===== src/rtl/edge_arb_pkg.sv =====
// ============================================================================
// edge_arb_pkg
// Shared types and helpers for the edge event arbiter.
//   arb_state_t : arbiter FSM state (IDLE, OFFER)
//   rr_next()   : round-robin search that returns the first requesting channel
//                 at or above a start pointer, wrapping at n-1 -> 0.
// Supports up to 16 channels. Requests and the pointer are passed zero-extended
// to the full 16-bit and 4-bit widths.
// ============================================================================
package edge_arb_pkg;

    typedef enum logic {
        IDLE  = 1'b0,
        OFFER = 1'b1
    } arb_state_t;

    localparam int MAX_CH = 16;

    // Searches the channels ptr, ptr+1, ... (mod n) and returns the first one
    // whose request bit is set. The caller checks separately that at least one
    // request is set. If none is set, the function returns 0.
    function automatic logic [3:0] rr_next(
        input logic [MAX_CH-1:0] req,
        input logic [3:0]        ptr,
        input int                n
    );
        logic [3:0] sel;
        logic       found;
        int         idx;
        sel   = '0;
        found = 1'b0;
        for (int k = 0; k < MAX_CH; k++) begin
            if (k < n) begin
                idx = int'(ptr) + k;
                if (idx >= n) begin
                    idx = idx - n;
                end
                if (!found && req[idx]) begin
                    found = 1'b1;
                    sel   = idx[3:0];
                end
            end
        end
        return sel;
    endfunction

endpackage


===== src/rtl/edge_pend_ch.sv =====
// ============================================================================
// edge_pend_ch
// One channel of the edge event arbiter. It contains the rising-edge detector,
// a saturating pending-event counter and a sticky overflow flag.
// Ports:
//   clk, reset : clock and asynchronous active-high reset
//   level      : level input (already synchronous to clk)
//   en         : channel enable. When 0, new edges are ignored.
//   dec        : an event of this channel transfers this cycle
//   ovf_clr    : clears the overflow flag
//   pending    : current pending count
//   ovf        : sticky flag. Set when an edge was lost to saturation.
// ============================================================================
module edge_pend_ch #(
    parameter int PEND_W = 2
) (
    input  logic              clk,
    input  logic              reset,
    input  logic              level,
    input  logic              en,
    input  logic              dec,
    input  logic              ovf_clr,
    output logic [PEND_W-1:0] pending,
    output logic              ovf
);

    logic              level_q_reg;
    logic [PEND_W-1:0] pending_reg;
    logic              ovf_reg;
    logic              tick;
    logic              sat;
    logic              lost;

    assign tick = level & ~level_q_reg & en;
    assign sat  = &pending_reg;
    // A tick together with a drain does not lose an event. The count simply
    // stays the same, so only a tick without a drain at saturation is an overflow.
    assign lost = tick & sat & ~dec;

    // level_q starts at all ones. A level that is already high when reset
    // is released therefore does not count as an edge.
    always_ff @(posedge clk or posedge reset) begin
        if (reset) begin
            level_q_reg <= 1'b1;
            pending_reg <= '0;
            ovf_reg     <= 1'b0;
        end else begin
            level_q_reg <= level;
            if (tick && !dec && !sat) begin
                pending_reg <= pending_reg + PEND_W'(1);
            end else if (dec && !tick) begin
                pending_reg <= pending_reg - PEND_W'(1);
            end
            // A new overflow has priority over a clear in the same cycle.
            if (lost) begin
                ovf_reg <= 1'b1;
            end else if (ovf_clr) begin
                ovf_reg <= 1'b0;
            end
        end
    end

    assign pending = pending_reg;
    assign ovf     = ovf_reg;

endmodule


===== src/rtl/edge_event_arbiter.sv =====
// ============================================================================
// edge_event_arbiter
// Detects rising edges on N_CH level inputs and keeps a count of pending events
// per channel. It sends the events one at a time on a valid/ready event port.
// Channels are served in round-robin order. The channel that was just granted
// has the lowest priority for the next selection.
// Ports:
//   clk, reset : clock and asynchronous active-high reset
//   level      : raw level inputs, one per channel
//   ch_en      : per-channel enable for new edges
//   evt_valid  : an event is offered on evt_ch
//   evt_ch     : channel index of the offered event
//   evt_ready  : consumer accepts. A transfer happens when evt_valid and evt_ready are both high.
//   ovf        : sticky per-channel overflow flags
//   ovf_clr    : clears all ovf bits
// Build option:
//   EDGE_ARB_SYNC_EN : adds a two-flop synchroniser on every level input.
//                      This adds two cycles of latency.
// ============================================================================
module edge_event_arbiter
    import edge_arb_pkg::*;
#(
    parameter  int N_CH   = 4,
    parameter  int PEND_W = 2,
    localparam int CH_W   = $clog2(N_CH)
) (
    input  logic            clk,
    input  logic            reset,
    input  logic [N_CH-1:0] level,
    input  logic [N_CH-1:0] ch_en,
    output logic            evt_valid,
    output logic [CH_W-1:0] evt_ch,
    input  logic            evt_ready,
    output logic [N_CH-1:0] ovf,
    input  logic            ovf_clr
);

    arb_state_t        state_reg;
    logic              evt_valid_reg;
    logic [CH_W-1:0]   evt_ch_reg;
    logic [CH_W-1:0]   ptr_reg;

    logic [N_CH-1:0]   level_s;
    logic [N_CH-1:0]   dec;
    logic [N_CH-1:0]   req;
    logic [PEND_W-1:0] pending [N_CH];
    logic              transfer;
    logic              any_req;
    logic [CH_W-1:0]   after_grant;
    logic [CH_W-1:0]   search_ptr;
    logic [CH_W-1:0]   sel;
    logic [MAX_CH-1:0] req_full;
    logic [3:0]        ptr_full;
    logic [3:0]        sel_full;

`ifdef EDGE_ARB_SYNC_EN
    logic [N_CH-1:0] sync1_reg;
    logic [N_CH-1:0] sync2_reg;

    always_ff @(posedge clk or posedge reset) begin
        if (reset) begin
            sync1_reg <= '0;
            sync2_reg <= '0;
        end else begin
            sync1_reg <= level;
            sync2_reg <= sync1_reg;
        end
    end

    assign level_s = sync2_reg;
`else
    assign level_s = level;
`endif

    assign transfer = evt_valid_reg & evt_ready;

    genvar gi;
    generate
        for (gi = 0; gi < N_CH; gi++) begin : g_ch
            assign dec[gi] = transfer && (evt_ch_reg == CH_W'(gi));

            edge_pend_ch #(
                .PEND_W (PEND_W)
            ) u_ch (
                .clk     (clk),
                .reset   (reset),
                .level   (level_s[gi]),
                .en      (ch_en[gi]),
                .dec     (dec[gi]),
                .ovf_clr (ovf_clr),
                .pending (pending[gi]),
                .ovf     (ovf[gi])
            );

            // The request uses the count after this cycle's decrement. New
            // ticks from this cycle are not included.
            assign req[gi] = (pending[gi] != '0) &&
                             !(dec[gi] && (pending[gi] == PEND_W'(1)));
        end
    endgenerate

    assign any_req     = |req;
    assign after_grant = (evt_ch_reg == CH_W'(N_CH - 1)) ? '0 : evt_ch_reg + CH_W'(1);
    // When a grant is made in the same cycle, the search starts just past the granted channel.
    assign search_ptr  = transfer ? after_grant : ptr_reg;

    always_comb begin
        req_full                = '0;
        req_full[N_CH-1:0]      = req;
        ptr_full                = '0;
        ptr_full[CH_W-1:0]      = search_ptr;
        sel_full                = rr_next(req_full, ptr_full, N_CH);
        sel                     = sel_full[CH_W-1:0];
    end

    always_ff @(posedge clk or posedge reset) begin
        if (reset) begin
            state_reg     <= IDLE;
            evt_valid_reg <= 1'b0;
            evt_ch_reg    <= '0;
            ptr_reg       <= '0;
        end else begin
            case (state_reg)
                IDLE: begin
                    if (any_req) begin
                        evt_ch_reg    <= sel;
                        evt_valid_reg <= 1'b1;
                        state_reg     <= OFFER;
                    end
                end
                OFFER: begin
                    if (transfer) begin
                        ptr_reg <= after_grant;
                        if (any_req) begin
                            evt_ch_reg <= sel;
                        end else begin
                            evt_valid_reg <= 1'b0;
                            state_reg     <= IDLE;
                        end
                    end
                end
                default: begin
                    state_reg     <= IDLE;
                    evt_valid_reg <= 1'b0;
                end
            endcase
        end
    end

    assign evt_valid = evt_valid_reg;
    assign evt_ch    = evt_ch_reg;

endmodule


===== config.mk =====
export PLATFORM = ihp-sg13g2
export DESIGN_NAME = edge_event_arbiter
export DESIGN_NICKNAME = d
export VERILOG_FILES = /design/src/rtl/edge_arb_pkg.sv /design/src/rtl/edge_pend_ch.sv /design/src/rtl/edge_event_arbiter.sv
export SDC_FILE = /design/constraint.sdc
export NUM_CORES = 1
export LEC_CHECK = 0
export ABC_AREA = 1
export BUFFER_PORTS_ARGS = -buffer_cell sg13g2_buf_4
export CORE_MARGIN = 25
export CORE_UTILIZATION = 35
export DETAILED_ROUTE_END_ITERATION = 10
export PLACE_DENSITY_LB_ADDON = 0.25
export SLEW_MARGIN = 10
export SYNTH_ARGS = -nofsm -noshare
export SYNTH_HDL_FRONTEND = slang
export SYNTH_SLANG_ARGS = --single-unit

===== constraint.sdc =====
create_clock -name clk -period 1.9 [get_ports clk]
set_input_delay 0.57 -clock clk [delete_from_list [all_inputs] [get_ports clk]]
set_output_delay 0.57 -clock clk [all_outputs]
set_load 0.05 [all_outputs]

===== ihp-sg13g2_excerpts/config.mk =====
# From ihp-sg13g2/config.mk (excerpt)
# A value set with ?= is a default, which the design's own settings replace.
export DONT_USE_CELLS += \
sg13g2_lgcp_1 \
sg13g2_sighold \
sg13g2_slgcp_1 \
sg13g2_dfrbp_2
export MIN_ROUTING_LAYER    ?= Metal2
export MAX_ROUTING_LAYER    ?= Metal5

===== ihp-sg13g2_excerpts/tech.lef =====
# From ihp-sg13g2/lef/sg13g2_tech.lef (excerpt)
LAYER Metal2
  TYPE ROUTING ;
  DIRECTION VERTICAL ;
  PITCH 0.48 ;
  WIDTH 0.20 ;
END Metal2
LAYER Metal3
  TYPE ROUTING ;
  DIRECTION HORIZONTAL ;
  PITCH 0.42 ;
  WIDTH 0.20 ;
END Metal3
LAYER Metal4
  TYPE ROUTING ;
  DIRECTION VERTICAL ;
  PITCH 0.48 ;
  WIDTH 0.20 ;
END Metal4
LAYER Metal5
  TYPE ROUTING ;
  DIRECTION HORIZONTAL ;
  PITCH 0.42 ;
  WIDTH 0.20 ;
END Metal5
# From ihp-sg13g2/lef/sg13g2_stdcell.lef (excerpt)
SITE CoreSite
  CLASS CORE ;
  SIZE 0.48 BY 3.78 ;
END CoreSite

===== ihp-sg13g2_excerpts/setRC.tcl =====
# From ihp-sg13g2/setRC.tcl (excerpt)
# Resistance in kohm and capacitance in pF, per um of wire. Final timing uses extracted values instead.
set_layer_rc -layer Metal2 -resistance 2.53519E-03 -capacitance 1.69121E-04
set_layer_rc -layer Metal3 -resistance 1.54329E-03 -capacitance 1.82832E-04
set_layer_rc -layer Metal4 -resistance 6.31424E-04 -capacitance 1.66454E-04
set_layer_rc -layer Metal5 -resistance 6.84051E-04 -capacitance 8.57431E-05
set_wire_rc -signal -resistance 2.07259E-03 -capacitance 1.73072E-04
set_wire_rc -clock -resistance 2.48603E-03 -capacitance 1.44812E-04

===== ihp-sg13g2_excerpts/cells.lib =====
/* Excerpt of the cell library that the flow read, with its values unchanged. Cells: for some kinds
   of gate, the type with the most instances after synthesis (run 1). It also covers part of the
   worst setup path after layout (run 1). Some of that path's arcs have their delay table, with only
   the index points near the path's slews and loads. The other tables are samples, cut to their
   first index points. Other cells, attributes and tables are omitted. */
/* ihp-sg13g2/lib/sg13g2_stdcell_typ_1p20V_25C.lib */
library (sg13g2_stdcell_typ_1p20V_25C) {
  delay_model : table_lookup;
  capacitive_load_unit (1,pf);
  leakage_power_unit : "1pW";
  time_unit : "1ns";
  voltage_unit : "1V";
  nom_temperature : 25;
  nom_voltage : 1.2;
  operating_conditions (sg13g2_stdcell_typ_1p20V_25C) {
    process : 1;
    temperature : 25;
    voltage : 1.2;
  }
  power_lut_template (POWER_7x7ds1) {
    variable_1 : input_transition_time;
    variable_2 : total_output_net_capacitance;
  }
  lu_table_template (TIMING_DELAY_7x7ds1) {
    variable_1 : input_net_transition;
    variable_2 : total_output_net_capacitance;
  }
  power_lut_template (passive_POWER_7x1ds1) {
    variable_1 : input_transition_time;
  }
  cell (sg13g2_a21oi_2) {
    area : 14.5152;
    pin (Y) {
      direction : "output";
      function : "!((A1*A2)+B1)";
      max_capacitance : 0.6;
      timing () {
        related_pin : "A2";
        timing_sense : negative_unate;
        timing_type : combinational;
        cell_rise (TIMING_DELAY_7x7ds1) {
          index_1 ("0.0966, 0.174");
          index_2 ("0.001, 0.0468");
          values ( \
            "0.0785486, 0.218856", \
            "0.0945351, 0.246691" \
          );
        }
      }
    }
    pin (A1) {
      direction : "input";
      capacitance : 0.00581304;
      rise_capacitance : 0.00575811;
      fall_capacitance : 0.00586796;
    }
    pin (A2) {
      direction : "input";
      capacitance : 0.00608028;
      rise_capacitance : 0.00617136;
      fall_capacitance : 0.0059892;
    }
    pin (B1) {
      direction : "input";
      capacitance : 0.00564011;
      rise_capacitance : 0.00578165;
      fall_capacitance : 0.00549856;
    }
  }
  cell (sg13g2_buf_4) {
    area : 14.5152;
    pin (X) {
      direction : "output";
      function : "A";
      max_capacitance : 1.2;
      timing () {
        related_pin : "A";
        timing_sense : positive_unate;
        timing_type : combinational;
        cell_rise (TIMING_DELAY_7x7ds1) {
          index_1 ("0.0186, 0.0966, 0.174");
          index_2 ("0.001, 0.0936");
          values ( \
            "0.0708627, 0.146472", \
            "0.112562, 0.189354", \
            "0.142069, 0.221334" \
          );
        }
      }
    }
    pin (A) {
      direction : "input";
      capacitance : 0.00370215;
      rise_capacitance : 0.0038592;
      fall_capacitance : 0.00354511;
    }
  }
  cell (sg13g2_dfrbpq_1) {
    area : 48.9888;
    cell_leakage_power : 510.516;
    pin (Q) {
      direction : "output";
      function : "IQ";
      max_capacitance : 0.3;
    }
    pin (CLK) {
      direction : "input";
      capacitance : 0.00276968;
      rise_capacitance : 0.00296935;
      fall_capacitance : 0.00253673;
      internal_power () {
        rise_power (passive_POWER_7x1ds1) {
          index_1 ("0.0186, 0.0966, 0.174");
          values ( \
            "0.0110468, 0.0106605, 0.0106869" \
          );
        }
      }
    }
    pin (D) {
      direction : "input";
      capacitance : 0.00141962;
      rise_capacitance : 0.00140953;
      fall_capacitance : 0.00142972;
    }
    pin (RESET_B) {
      direction : "input";
      capacitance : 0.00508666;
      rise_capacitance : 0.00509659;
      fall_capacitance : 0.00507838;
    }
    ff (IQ,IQN) {
      clear : "RESET_B'";
      clocked_on : "CLK";
      next_state : "D";
    }
  }
  cell (sg13g2_inv_1) {
    area : 5.4432;
    cell_leakage_power : 63.0032;
    pin (Y) {
      direction : "output";
      function : "!(A)";
      max_capacitance : 0.3;
    }
    pin (A) {
      direction : "input";
      capacitance : 0.00286745;
      rise_capacitance : 0.0029192;
      fall_capacitance : 0.00281571;
    }
  }
  cell (sg13g2_nand2_1) {
    area : 7.2576;
    cell_leakage_power : 81.2456;
    pin (Y) {
      direction : "output";
      function : "!(A*B)";
      max_capacitance : 0.3;
      timing () {
        related_pin : "A";
        timing_sense : negative_unate;
        timing_type : combinational;
        cell_fall (TIMING_DELAY_7x7ds1) {
          index_1 ("0.0186, 0.0966");
          index_2 ("0.001, 0.0234");
          values ( \
            "0.0301493, 0.124142", \
            "0.0529312, 0.165599" \
          );
        }
      }
      internal_power () {
        related_pin : "B";
        rise_power (POWER_7x7ds1) {
          index_1 ("0.0186, 0.0966");
          index_2 ("0.001, 0.0234");
          values ( \
            "0.00191815, 0.00206323", \
            "0.00176814, 0.00192937" \
          );
        }
      }
    }
    pin (A) {
      direction : "input";
      capacitance : 0.00288593;
      rise_capacitance : 0.00292764;
      fall_capacitance : 0.00284422;
    }
    pin (B) {
      direction : "input";
      capacitance : 0.00297812;
      rise_capacitance : 0.00309603;
      fall_capacitance : 0.0028602;
    }
  }
  cell (sg13g2_nand2_2) {
    area : 10.8864;
    pin (Y) {
      direction : "output";
      function : "!(A*B)";
      max_capacitance : 0.6;
      timing () {
        related_pin : "A";
        timing_sense : negative_unate;
        timing_type : combinational;
        cell_fall (TIMING_DELAY_7x7ds1) {
          index_1 ("0.0186, 0.0966");
          index_2 ("0.001, 0.0468, 0.078");
          values ( \
            "0.027759, 0.128487, 0.194985", \
            "0.0486642, 0.169885, 0.237191" \
          );
        }
      }
    }
    pin (A) {
      direction : "input";
      capacitance : 0.00559162;
      rise_capacitance : 0.00568422;
      fall_capacitance : 0.00549903;
    }
    pin (B) {
      direction : "input";
      capacitance : 0.00571313;
      rise_capacitance : 0.00595231;
      fall_capacitance : 0.00547395;
    }
  }
  cell (sg13g2_nor2_1) {
    area : 7.2576;
    cell_leakage_power : 82.9235;
    pin (Y) {
      direction : "output";
      function : "!(A+B)";
      max_capacitance : 0.3;
    }
    pin (A) {
      direction : "input";
      capacitance : 0.00304068;
      rise_capacitance : 0.00301218;
      fall_capacitance : 0.00306918;
    }
    pin (B) {
      direction : "input";
      capacitance : 0.00291906;
      rise_capacitance : 0.00299277;
      fall_capacitance : 0.00284534;
    }
  }
  cell (sg13g2_nor4_2) {
    area : 21.7728;
    pin (Y) {
      direction : "output";
      function : "!(A+B+C+D)";
      max_capacitance : 0.6;
      timing () {
        related_pin : "D";
        timing_sense : negative_unate;
        timing_type : combinational;
        cell_rise (TIMING_DELAY_7x7ds1) {
          index_1 ("0.0186, 0.0966");
          index_2 ("0.001, 0.0468");
          values ( \
            "0.0622659, 0.339914", \
            "0.0865372, 0.365531" \
          );
        }
      }
    }
    pin (A) {
      direction : "input";
      capacitance : 0.00575888;
      rise_capacitance : 0.00569235;
      fall_capacitance : 0.0058254;
    }
    pin (B) {
      direction : "input";
      capacitance : 0.00571716;
      rise_capacitance : 0.00569981;
      fall_capacitance : 0.0057345;
    }
    pin (C) {
      direction : "input";
      capacitance : 0.00567206;
      rise_capacitance : 0.00570015;
      fall_capacitance : 0.00564397;
    }
    pin (D) {
      direction : "input";
      capacitance : 0.00553397;
      rise_capacitance : 0.00571868;
      fall_capacitance : 0.00534926;
    }
  }
  cell (sg13g2_o21ai_1) {
    area : 9.072;
    cell_leakage_power : 126.64;
    pin (Y) {
      direction : "output";
      function : "!((A1+A2)*B1)";
      max_capacitance : 0.3;
    }
    pin (A1) {
      direction : "input";
      capacitance : 0.00337155;
      rise_capacitance : 0.00346418;
      fall_capacitance : 0.00327892;
    }
    pin (A2) {
      direction : "input";
      capacitance : 0.0033406;
      rise_capacitance : 0.00352754;
      fall_capacitance : 0.00315366;
    }
    pin (B1) {
      direction : "input";
      capacitance : 0.00320963;
      rise_capacitance : 0.00329962;
      fall_capacitance : 0.00311964;
    }
  }
}

Word-level counts from Yosys, hierarchy flattened

Cells that the tools add are included.

Output and inout bits: 7
Flip-flop bits (word level): 22

Add/subtract/negate cells: 16
Equal/unequal tests: 10
Bitwise gates (word level): 26
Order comparisons: 8
Reductions and logical operators: 65
Mux-type cells: 48

Operators by type and width:

| kind                                                        | number |
|---|---|
| less-than comparator 32 x 6 -> 1 bit, second input constant | 4 |
| two-way mux 32 bit                                          | 4 |
| two-way mux 2 bit                                           | 16 |
| logical AND 1 bit                                           | 27 |
| nonzero test 2 bit                                          | 12 |
| two-way mux 1 bit                                           | 21 |
| logical NOT 1 bit                                           | 19 |
| bitwise AND 1 bit                                           | 17 |
| binary-select mux 1 bit (select 4 bit)                      | 4 |
| subtractor 3 x 3 -> 4 bit, second input constant            | 3 |
| adder 2 x 1 -> 2 bit, second input constant                 | 5 |
| equality test 2 x 1 -> 1 bit, second input constant         | 5 |
| >= comparator 3 bit, second input constant                  | 3 |
| inverter 1 bit                                              | 9 |
| AND reduction 2 bit                                         | 4 |
| subtractor 2 x 1 -> 2 bit, second input constant            | 4 |
| adder 2 x 2 -> 3 bit, second input constant                 | 2 |
| equality test 2 bit, second input constant                  | 2 |
| != test 2 bit, second input constant                        | 2 |
| case mux 1 bit (2 select lines)                             | 2 |
| case mux 2 bit (2 select lines)                             | 1 |
| OR reduction 4 bit                                          | 1 |
| subtractor 2 x 3 -> 4 bit, second input constant            | 1 |
| adder 2 x 1 -> 3 bit, second input constant                 | 1 |
| other kinds (4)                                             | 4 |

Logic depth before layout (Yosys ltp)

Gate-level depths: netlist (run 1).

Depth after elaboration: 21
Depth in mapped cells: 14
Gate-level depth less buffers: 14

Cells and area by module

A second synthesis (run 1) with hierarchy kept.

Cell total of the unflattened synthesis: 215
Area total of the unflattened synthesis: 2,656.3 um2

By module, submodules not included:

| module             | sequential area each (um2) | area an instance (um2) | times used | cells an instance |
|---|---|---|---|---|
| edge_pend_ch       | 196.0                      | 379.2                  | 4          | 28 |
| edge_event_arbiter | 293.9                      | 1,139.4                | 1          | 103 |

Worst setup path after synthesis (run 1)

Ideal clock, no wire load.

Path kind: input-to-reg
Start: input evt_ready
End: register evt_ch_reg[1], in the netlist evt_ch[1]
Data arrival time: 1,397 ps
Path buffers: 0
Library setup time: 119 ps
Stages on the path: 13
Path slack: 384 ps
Path through: nand2_2 nor2_2 a21oi_2 nand3_1 nand2_2 inv_2 nand2_2 nand2_1 nand2_1 nor2b_1 nand2_1 nand2_1 nand2_2

Longest elaborated chain between the ends: 21
Elaborated cells between the ends (all ways): 63
Those cells by class: add/sub: 7; order compare: 4; eq/ne: 1; mux: 27; bitwise: 1; reduce/logical: 23

RTL lines:

| item                                                                               | line                      | text |
|---|---|---|
| start, declared                                                                    | edge_event_arbiter.sv:33  | `input logic evt_ready,` |
| bitwise AND 1 bit (*)                                                              | edge_event_arbiter.sv:75  | `assign transfer = evt_valid_reg & evt_ready;` |
| parallel branches: the longest is 20 deep, another holds subtractor 3 x 3 -> 4 bit | n/a                       |  |
| end signal, assigned                                                               | edge_event_arbiter.sv:126 | `evt_ch_reg <= sel;` |
| end signal, assigned                                                               | edge_event_arbiter.sv:135 | `evt_ch_reg <= sel;` |
| end, declared                                                                      | edge_event_arbiter.sv:40  | `logic [CH_W-1:0] evt_ch_reg;` |

Mark *: on every way between the ends. The select of a mux whose other input is x is not followed.
A chain may end at the register's enable or synchronous reset.

Final worst setup path (run 1)

Same ends and word-level chain as after synthesis.

Use of the excerpt's cells after synthesis (run 1)

Cells by type:

| library cell                  | number | area (um2) |
|---|---|---|
| nand2_1                       | 37     | 268.5 |
| inv_1                         | 27     | 147.0 |
| dfrbpq_1                      | 22     | 1,077.8 |
| nand2_2                       | 18     | 196.0 |
| o21ai_1                       | 11     | 99.8 |
| nor2_1                        | 10     | 72.6 |
| nor4_2                        | 2      | 43.5 |
| a21oi_2                       | 1      | 14.5 |
| types not in the excerpt (16) | 54     | 538.8 |
| total                         | 182    | 2,458.4 |

Worst setup path after layout (run 1), arc by arc

With extracted wires. A load is pins plus wire; the timer also models wire resistance, so a delay can differ from the table's value at that load.

Path kind: input-to-reg
Arrival at the input port: 0.5700 ns

Arcs:

| library cell | timing arc | edges        | input wire delay (ns) | input transition (ns) | load (pF) | arc delay (ns) | output arrival (ns) |
|---|---|---|---|---|---|---|---|
| buf_4        | A -> X     | rise -> rise | 0.0001                | 0.0001                | 0.0065    | 0.0655         | 0.6355 |
| nand2_2      | B -> Y     | rise -> fall | 0.0001                | 0.0234                | 0.0368    | 0.1131         | 0.7487 |
| a21oi_2      | A2 -> Y    | fall -> rise | 0.0005                | 0.1262                | 0.0232    | 0.1548         | 0.9040 |
| buf_1        | A -> X     | rise -> rise | 0.0004                | 0.1238                | 0.0267    | 0.1659         | 1.0702 |
| nand3_1      | B -> Y     | rise -> fall | 0.0003                | 0.1153                | 0.0102    | 0.1441         | 1.2146 |
| nand2_2      | A -> Y     | fall -> rise | 0.0001                | 0.1119                | 0.0112    | 0.0619         | 1.2767 |
| nand2_2      | A -> Y     | rise -> fall | 0.0001                | 0.0538                | 0.0144    | 0.0693         | 1.3461 |
| nor4_2       | D -> Y     | fall -> rise | 0.0002                | 0.0580                | 0.0046    | 0.0961         | 1.4423 |
| nor2b_1      | A -> Y     | rise -> fall | 0.0000                | 0.1047                | 0.0037    | 0.0539         | 1.4963 |
| nand2_1      | A -> Y     | fall -> rise | 0.0000                | 0.0347                | 0.0063    | 0.0433         | 1.5396 |
| nand2_1      | A -> Y     | rise -> fall | 0.0001                | 0.0497                | 0.0065    | 0.0642         | 1.6039 |
| nand2_2      | A -> Y     | fall -> rise | 0.0001                | 0.0597                | 0.0016    | 0.0313         | 1.6352 |

Data arrival time: 1.6353 ns
Data required time: 1.9806 ns
Path slack: 0.3454 ns

==> results of run 1 <==
==> cells in the final DEF (no fill, tap or decap), drive strengths merged, types with 4 or more instances in the layout <==
master   n
dfrbpq  22
inv     32
nand2   55
nand3   18
o21ai   11
nor2    14
nand2b   4
a21oi    5
buf     26
xor2     4
==> critical path: cells and delay by family <==
kind | cells | cell delay [ns]
simple gates | 9 | 0.66
buf+inv | 2 | 0.24
compound gates | 1 | 0.15
==> routing by layer <==
metal | wire [µm] | share of wire | up-vias
Metal1 | - | - | 633
Metal2 | 2250 | 0.57 | 475
Metal3 | 1700 | 0.43 | 8
Metal4 | 29 | 0.0073 | 0
Metal5 | 0 | 0 | -
==> worst min-delay path by stage <==
| stage | end | slack, ns |
|---|---|---|
| detailed placement | g_ch[0].u_ch.ovf$_DFFE_PP0P_ | 0.29 |
| global route | g_ch[0].u_ch.ovf$_DFFE_PP0P_ | 0.31 |
| global placement | g_ch[1].u_ch.ovf$_DFFE_PP0P_ | 0.28 |
| CTS | g_ch[0].u_ch.ovf$_DFFE_PP0P_ | 0.30 |
| finish | g_ch[2].u_ch.ovf$_DFFE_PP0P_ | 0.29 |
| floorplan | g_ch[0].u_ch.ovf$_DFFE_PP0P_ | 0.26 |
==> report_power, final <==
part	switching, mW	total, mW	internal, mW
logic	0.487	0.788	0.301
clock network	0.102	0.202	0.100
registers	0.0972	0.923	0.826
==> final cells by class <==
class / instances / share of cell area
Sequential cell: 22 / 0.385
Timing Repair Buffer: 21 / 0.102
Multi-Input combinational cell: 126 / 0.423
Clock buffer: 5 / 0.0259
Clock inverter: 2 / 0.00389
Inverter: 30 / 0.0603
==> per-stage QoR <==
step,instances,hold WS [ns],setup WS (ns),total power [mW],instance area (µm²)
after CTS,206,0.298,0.334,1.93,2800
after detailed placement,199,0.287,0.136,1.72,2710
after floorplan,182,0.265,0.384,1.53,2460
after global placement,199,0.283,0.136,1.72,2710
final,206,0.295,0.345,1.91,2800
after global routing,206,0.313,0.208,2.05,2800
==> logic make-up (layout without fill, tap and decap cells) <==
logic type,after synthesis,after routing
buf+inv,34,58
simple gates,102,102
flops,22,22
compound gates,19,19
xor+xnor,5,5
==> results.yml, run 1 <==
status:
  run_status: "completed"
floorplanning:
  die_area_um2: 17900
  fp.dieW_um: 134
  initial_core_util: 0.373
  design.core.area_um2: 6590
  taps: 0
  io_pins: 19
  fp-row-count: 21
  die_height_um: 134
synth:
  synth_nets: 194
  yosysTopAreaCell: "dfrbpq_1"
  ys_ff_latch: 22
  ys_top_cells_by_area: "dfrbpq_1, nand2_1, nand2_2, nand3_1, inv_1"
  synth.avg_cell_area_um2: 13.5
  yosysMostFrequentCell: "nand2_1"
  syn_inst: 182
  yosysSeqAreaShare: 0.438
  synth_compound_area_frac: 0.0752
  synthMuxAreaShare: 0
  netlist_area_um2: 2460
  ys.flop_type: "dfrbpq_1"
  synth_xor_xnor_area_share: 0.0295
  synthTopCellsByCount: "nand2_1, inv_1, dfrbpq_1, nand2_2, nand3_1"
  synth-warning-count: 1
  synth_comb_area_leader: "simple AND/OR/NAND/NOR gates"
  synthSimpleGateAreaFrac: 0.376
  netlist.area_leader.share: 0.438
  synth_cell_types: 24
grt:
  grt_pass1_vias: 1158
  busiest_layer: "Metal2"
  antenna_found_initial: 0
  grt_use_total: 0.0321
  grtUsagemetal4: 0.000776
  use_metal3: 0.0516
  grt_pass1_wl_mm: 6.49
  grt_overflow: 0
  metal2_usage: 0.0792
  grt_max_degree: 9
power:
  powerDensity_nw_per_um2: 684
  power_leakage_nw: 250
  irDropWorstVdd_mv: 3.94
finish:
  nets: 218
  fillers: 424
  area_delta_synth_final_pct: 13.8
  seq_area_um2: 1080
  fin_util: 0.424
  drive_above_1_share: 0.262
  multi_input_area_um2: 1180
  largest_register_ffs: 8
  n_antenna_cell: 0
sta:
  setup-violations-final: 0
  slew_headroom: 0.912
  setup_tns_ns: 0
  tightest_slew_ns: 0.220
  min_period_over_period: 0.818
  hold_viol: 0
  rsz0062_at_grt: "false"
  fanout_violations: 0
  period_minus_slack_ns: 1.55
  maxClockFrequency_mhz: 643
  fin_skew_ns: 0.00309
  slew_viol_final: 0
detailed_routing:
  num_vias: 1116
  drc: 0
  first_iter_violations: 27
  first_pass_iters: 4
  wire_per_inst_um: 19.3
  viasPerCell: 5.42
  drtAntennaViolNets: 0
  drt-total-wl_mm: 3.98
hold_path:
  hp-class: "flip-flop to flip-flop"
  hp-start: "g_ch[2].u_ch.ovf$_DFFE_PP0P_"
  hold_depth: 2
worst_setup_path:
  reg2reg_slack_ns: 0.55
  crit_required_ns: 1.98
  path_common_cell: "nand2_2"
  slowest_delay_ns: 0.17
  crit_fanout: 6
  arrival_ns: 1.64
  r2r_start: "evt_valid$_DFFE_PP0P_"
  reg2reg_to: "evt_ch[1]$_DFFE_PP0P_"
  cp-startpoint: "evt_ready"
  r2r_cells: 11
  cp-end-kind: "flip-flop"
  crit_path_end: "evt_ch[1]$_DFFE_PP0P_"
  crit_chain: "buf_4 -> nand2_2 -> a21oi_2 -> buf_1 -> nand3_1 -> nand2_2 -> nand2_2 -> nor4_2 -> nor2b_1 -> nand2_1 -> nand2_1 -> nand2_2"
  startpoint_type: "primary input"
  cp_slowest_cell: "buf_1"
  critPathKind: "primary input to flip-flop"
placement:
  io_buffers: 18
  place.gp.congestion: 0.498
  dp_hpwl_mm: 3.28
clock_tree:
  cts_max_level: 2
  cts_buffers: 5
  cts.repair.resized: 0
  post-cts-setup-buffers: 0
  clock_latency_ns: 0.19
  cts-root-buf: "buf_4"
  clk_pin_slew_ns: 0.04
  clock-sinks: 22
  cts_tree: "built"
  hold_buffers: 0
  cts_buffer_depth: 2
run:
  max-cap-violations: 0
(Power assumes the default switching activity.)
==> run 2: changes to the inputs <==
- clock period: 1.9 -> 1.5 ns (I/O delays scaled with it)
==> run 2 against run 1 <==
- worst hold slack worse by 0.00078 ns
- combinational power increased by 33%
- critical path depth increased by 2
- utilization up 1.7 points
- die area stayed put
- sequential power increased by 27%
- flip-flop and latch count unchanged
- via count increased by 2.5%
- register-to-register slack worse by 0.34 ns
- global-route usage up 0.23 points
- clock-buffer cell count unchanged
- largest cell class unchanged
==> results.yml, run 2 (same netlist as run 1, synthesis figures left out) <==
status:
  run_status: "completed"
detailed_routing:
  first_iter_violations: 44
  metal4_wirelength_um: 53
  wl_metal3_mm: 1.73
  wire_per_inst_um: 18.6
  drt-total-wl_mm: 4.10
  drc: 0
  num_vias: 1144
  first_pass_iters: 4
  drtAntennaViolNets: 0
  drt-metal2-wl_mm: 2.32
  viasPerCell: 5.18
grt:
  antenna_found_initial: 0
  grt_overflow: 0
  grt_max_degree: 9
  grt_pass1_wl_mm: 6.81
  grt_use_total: 0.0344
  grt_pass1_vias: 1213
power:
  powerDensity_nw_per_um2: 855
  irDropWorstVdd_mv: 5.42
  power_leakage_nw: 244
finish:
  drive_above_1_share: 0.244
  stdcell_count: 221
  mostFrequentLayoutCells: "nand2_1, inv_1, buf_4"
  nets: 233
  area_delta_synth_final_pct: 18.2
  final_cell_area_um2: 2910
  n_antenna_cell: 0
  largest_register_ffs: 8
  layout_commonest_cell: "nand2_1"
worst_setup_path:
  crit_chain: "buf_4 -> nand2_2 -> nor2b_2 -> nand2_1 -> nand2_2 -> buf_1 -> nand3_1 -> nand2_1 -> nand2_2 -> nand2_2 -> nand4_1 -> nand2_1 -> nand2_1 -> nand2_2"
  worst-path-stages: 14
  r2r_start: "evt_valid$_DFFE_PP0P_"
  crit_fanout: 6
  cp_num_buf_inv: 2
  crit_family: "simple AND/OR/NAND/NOR gates"
  critPathKind: "primary input to flip-flop"
  reg2reg_slack_ns: 0.21
  path_common_cell: "nand2_2"
  cp-startpoint: "evt_ready"
  crit_required_ns: 1.58
  arrival_ns: 1.45
  startpoint_type: "primary input"
  cp-end-kind: "flip-flop"
  slowest_delay_ns: 0.11
  crit_path_end: "evt_ch[1]$_DFFE_PP0P_"
  r2r_cells: 13
  cp_slowest_cell: "nand4_1"
  reg2reg_to: "evt_ch[1]$_DFFE_PP0P_"
floorplanning:
  fp-row-count: 21
  design.core.area_um2: 6590
  io_pins: 19
  taps: 0
  initial_core_util: 0.373
  die_height_um: 134
  fp.dieW_um: 134
  die_area_um2: 17900
placement:
  placed_cells: 214
  io_buffers: 18
  place.gp.congestion: 0.502
  dp_hpwl_mm: 3.40
  placed_area_um2: 2820
sta:
  tightest_slew_ns: 0.194
  fin_skew_ns: 0.00439
  setup-violations-final: 0
  hold_viol: 0
  rsz0062_at_grt: "false"
  maxClockFrequency_mhz: 728
  period_minus_slack_ns: 1.37
  fanout_violations: 0
  min_period_over_period: 0.916
  slew_viol_final: 0
  slew_headroom: 0.923
clock_tree:
  clk_pin_slew_ns: 0.04
  clock_latency_ns: 0.19
  cts_buffer_depth: 2
  hold_buffers: 0
  clock-sinks: 22
  cts_tree: "built"
  cts-root-buf: "buf_4"
  cts_max_level: 2
  post-cts-setup-buffers: 0
  cts_buffers: 5
  cts.repair.resized: 0
run:
  max-cap-violations: 0
hold_path:
  hp-class: "flip-flop to flip-flop"
## run 2: routing by layer
| layer | share of wire | vias up | GRT usage |
|---|---|---|---|
| Metal1 | - | 663 | - |
| Metal2 | 0.56 | 476 | 0.0883 |
| Metal3 | 0.42 | 5 | 0.0534 |
| Metal4 | 0.013 | 0 | 0 |
| Metal5 | 0 | - | 0 |
## run 2: how the worst min path moves through the flow
stage / startpoint / endpoint / slack, ns / cells past startpoint
2_1_floorplan: g_ch[0].u_ch.ovf$_DFFE_PP0P_ / g_ch[0].u_ch.ovf$_DFFE_PP0P_ / 0.26 / 2
3_3_place_gp: g_ch[1].u_ch.ovf$_DFFE_PP0P_ / g_ch[1].u_ch.ovf$_DFFE_PP0P_ / 0.28 / 2
3_5_place_dp: g_ch[1].u_ch.ovf$_DFFE_PP0P_ / g_ch[1].u_ch.ovf$_DFFE_PP0P_ / 0.28 / 2
4_1_cts: g_ch[1].u_ch.ovf$_DFFE_PP0P_ / g_ch[1].u_ch.ovf$_DFFE_PP0P_ / 0.30 / 2
5_1_grt: g_ch[0].u_ch.ovf$_DFFE_PP0P_ / g_ch[0].u_ch.ovf$_DFFE_PP0P_ / 0.32 / 2
6_report: g_ch[1].u_ch.ovf$_DFFE_PP0P_ / g_ch[1].u_ch.ovf$_DFFE_PP0P_ / 0.29 / 2
## run 2: report_power, final
part,internal [mW],switching (mW),total (mW)
Clock,0.127,0.129,0.256
Combinational,0.424,0.631,1.05
Sequential,1.05,0.128,1.17
## run 2: layout make-up
cell class | count | area [µm²]
repair buffers | 36 | 394
flip-flops and latches | 22 | 1080
fillers | 423 | 3690
clock buffers | 5 | 72.6
inverters | 30 | 169
multi-input cells | 126 | 1180
clock inverters | 2 | 10.9
## run 2: worst register-to-register path, delay by kind of cell (launching register included)
kind                   cells  stage delay (ns)
DFF                        1             0.22
buffers and inverters      1             0.08
and+or+nand+nor           12             0.89
## run 2: stage by stage
stage | setup slack [ns] | hold WS (ns) | util | power, mW | setup TNS (ns)
floorplan | 0.104 | 0.265 | - | 1.94 | 0
global placement | -0.0989 | 0.282 | 0.428 | 2.24 | -0.184
detailed placement | -0.0923 | 0.285 | 0.428 | 2.25 | -0.176
CTS | 0.109 | 0.297 | 0.441 | 2.51 | 0
global route | 0.00341 | 0.318 | 0.441 | 2.67 | 0
finish | 0.126 | 0.294 | 0.441 | 2.48 | 0
==> run 3: changes to the inputs <==
- ABC_AREA: 1 -> unset
==> run 3 against run 2 <==
- register-to-register slack improved by 0.04 ns
- flip-flop and latch count unchanged
- clock power increased by 3%
- first-iteration DRC count is 59% higher
- via count is 5.2% lower
- final cell count fell by 22%
- highest routed layer is now Metal5
==> results.yml, run 3 <==
detailed_routing:
  first_pass_iters: 4
  wire_per_inst_um: 22.6
  drtAntennaViolNets: 0
  first_iter_violations: 70
  drt-total-wl_mm: 3.92
  num_vias: 1084
  wl_metal3_mm: 1.76
  viasPerCell: 6.27
  metal4_wirelength_um: 163
  drc: 0
  drt-metal2-wl_mm: 1.97
grt:
  antenna_found_initial: 0
  grt_pass1_wl_mm: 6.43
  grt_max_degree: 9
  grt_use_total: 0.0356
  grt_overflow: 0
  grt_pass1_vias: 1085
finish:
  nets: 185
  final_cell_area_um2: 2550
  area_delta_synth_final_pct: 18.7
  drive_above_1_share: 0.162
  n_antenna_cell: 0
  mostFrequentLayoutCells: "o21ai_1, buf_4, dfrbpq_1"
  layout_commonest_cell: "o21ai_1"
  fillers: 387
  largest_register_ffs: 8
floorplanning:
  fp-row-count: 20
  fp.dieW_um: 128
  design.core.area_um2: 5880
  taps: 0
  die_height_um: 128
  die_area_um2: 16500
  initial_core_util: 0.366
  io_pins: 19
worst_setup_path:
  arrival_ns: 1.37
  cp-end-kind: "flip-flop"
  crit_chain: "buf_4 -> and2_2 -> nand3b_1 -> a21o_2 -> nor4_2 -> buf_1 -> o21ai_1 -> o21ai_1"
  reg2reg_slack_ns: 0.25
  path_common_cell: "o21ai_1"
  reg2reg_to: "evt_ch[0]$_DFFE_PP0P_"
  critPathKind: "primary input to flip-flop"
  cp_slowest_cell: "nor4_2"
  crit_fanout: 5
  r2r_cells: 7
  r2r_start: "evt_valid$_DFFE_PP0P_"
  startpoint_type: "primary input"
  crit_required_ns: 1.57
  slowest_delay_ns: 0.19
synth:
  synthTopCellsByCount: "o21ai_1, dfrbpq_1, inv_1, a21oi_1, nor2_1"
  ys_top_cells_by_area: "dfrbpq_1, o21ai_1, a21oi_1, inv_1, nand3_1"
  netlist_area_um2: 2150
  yosysSeqAreaShare: 0.501
  netlist.area_leader.share: 0.501
  ys_ff_latch: 22
  synth_nets: 152
  synth_cell_types: 26
  yosysTopAreaCell: "dfrbpq_1"
  synth.avg_cell_area_um2: 15.4
  synth-warning-count: 1
  yosysMostFrequentCell: "o21ai_1"
  syn_inst: 140
  ys.flop_type: "dfrbpq_1"
power:
  irDropWorstVdd_mv: 5.33
  powerDensity_nw_per_um2: 788
  fin_total_pwr_mw: 2.01
  power_leakage_nw: 217
clock_tree:
  cts_max_level: 2
  clock_latency_ns: 0.19
  clock-sinks: 22
  cts-root-buf: "buf_4"
  clk_pin_slew_ns: 0.04
  cts_tree: "built"
  cts.repair.resized: 0
  post-cts-setup-buffers: 0
  cts_buffer_depth: 2
  cts_buffers: 5
  hold_buffers: 0
hold_path:
  hold_end: "g_ch[1].u_ch.ovf$_DFFE_PP0P_"
  hold_depth: 2
  hp-class: "flip-flop to flip-flop"
  hp-start: "g_ch[1].u_ch.ovf$_DFFE_PP0P_"
status:
  run_status: "completed"
placement:
  place_ws_ns: -0.00282
  dp_hpwl_mm: 3.11
  placed_area_um2: 2470
  place.gp.congestion: 0.498
  io_buffers: 18
sta:
  slew_viol_final: 0
  rsz0062_at_grt: "false"
  fin_ws_ns: 0.194
  fin_skew_ns: 0.00263
  period_minus_slack_ns: 1.31
  hold_viol: 0
  tightest_slew_ns: 0.232
  slew_headroom: 0.908
  setup-violations-final: 0
  fanout_violations: 0
  min_period_over_period: 0.870
  maxClockFrequency_mhz: 766
run:
  max-cap-violations: 0
## run 3: cell count changes in the layout (fill, tap and decap cells not counted), sizes merged, moves of 3 or more
cell / change
nand3: -9
or2: +3
inv: -15
o21ai: +13
nor2: -4
xor2: -4
and2: +3
buf: -6
a21o: +6
a21oi: +5
nand2: -48
## run 3: cells by family (layout without fill, tap and decap cells)
| group | after synthesis | in the layout | share of synthesized area |
|---|---|---|---|
| mux | 2 | 2 | 0.0169 |
| compound gates | 43 | 43 | 0.196 |
| flops | 22 | 22 | 0.501 |
| buf+inv | 19 | 52 | 0.0514 |
| xor+xnor | 1 | 1 | 0.00675 |
| simple gates | 53 | 53 | 0.229 |
## run 3: where the power goes
part	total (mW)	switching (mW)	internal [mW]
Combinational	0.637	0.364	0.273
Sequential	1.11	0.122	0.990
Clock	0.263	0.136	0.127
Total	2.01	0.622	1.39
## run 3: worst max path at each step
stage	start	to	slack (ns)
2_1_floorplan	evt_ready	evt_valid$_DFFE_PP0P_	0.10
3_3_place_gp	evt_ready	evt_ch[1]$_DFFE_PP0P_	0.04
3_5_place_dp	evt_ready	evt_ch[0]$_DFFE_PP0P_	-0.003
4_1_cts	evt_ready	evt_ch[0]$_DFFE_PP0P_	0.20
5_1_grt	evt_ready	evt_ch[1]$_DFFE_PP0P_	0.11
6_report	evt_ready	evt_ch[0]$_DFFE_PP0P_	0.19
## run 3: routing by layer
metal | share of wire | global-route usage | vias up
Metal1 | - | - | 563
Metal2 | 0.50 | 0.0871 | 478
Metal3 | 0.45 | 0.0572 | 35
Metal4 | 0.042 | 0.00144 | 8
Metal5 | 0.0038 | 0 | -
## run 3: critical path: cells and delay by family
kind,cells,cell delay (ns)
AOI/OAI and AO/OA,3,0.30
buffers and inverters,2,0.22
and+or+nand+nor,3,0.42
## run 3: layout make-up
type                            instances  area (µm²)  share of cell area
Multi-Input combinational cell         99         963               0.377
Clock inverter                          2        10.9             0.00426
Sequential cell                        22        1080               0.422
Clock buffer                            5        72.6              0.0284
Timing Repair Buffer                   30         348               0.136
Inverter                               15        81.6              0.0320
## run 3: through the flow
| stage | TNS, ns | instances | hold slack, ns | utilization |
|---|---|---|---|---|
| after global placement | 0 | 166 | 0.283 | 0.420 |
| after detailed placement | -0.00282 | 166 | 0.285 | 0.420 |
| after global routing | 0 | 173 | 0.324 | 0.435 |
| after floorplan | 0 | 140 | 0.267 | - |
| after CTS | 0 | 173 | 0.301 | 0.435 |
| final | 0 | 173 | 0.296 | 0.435 |
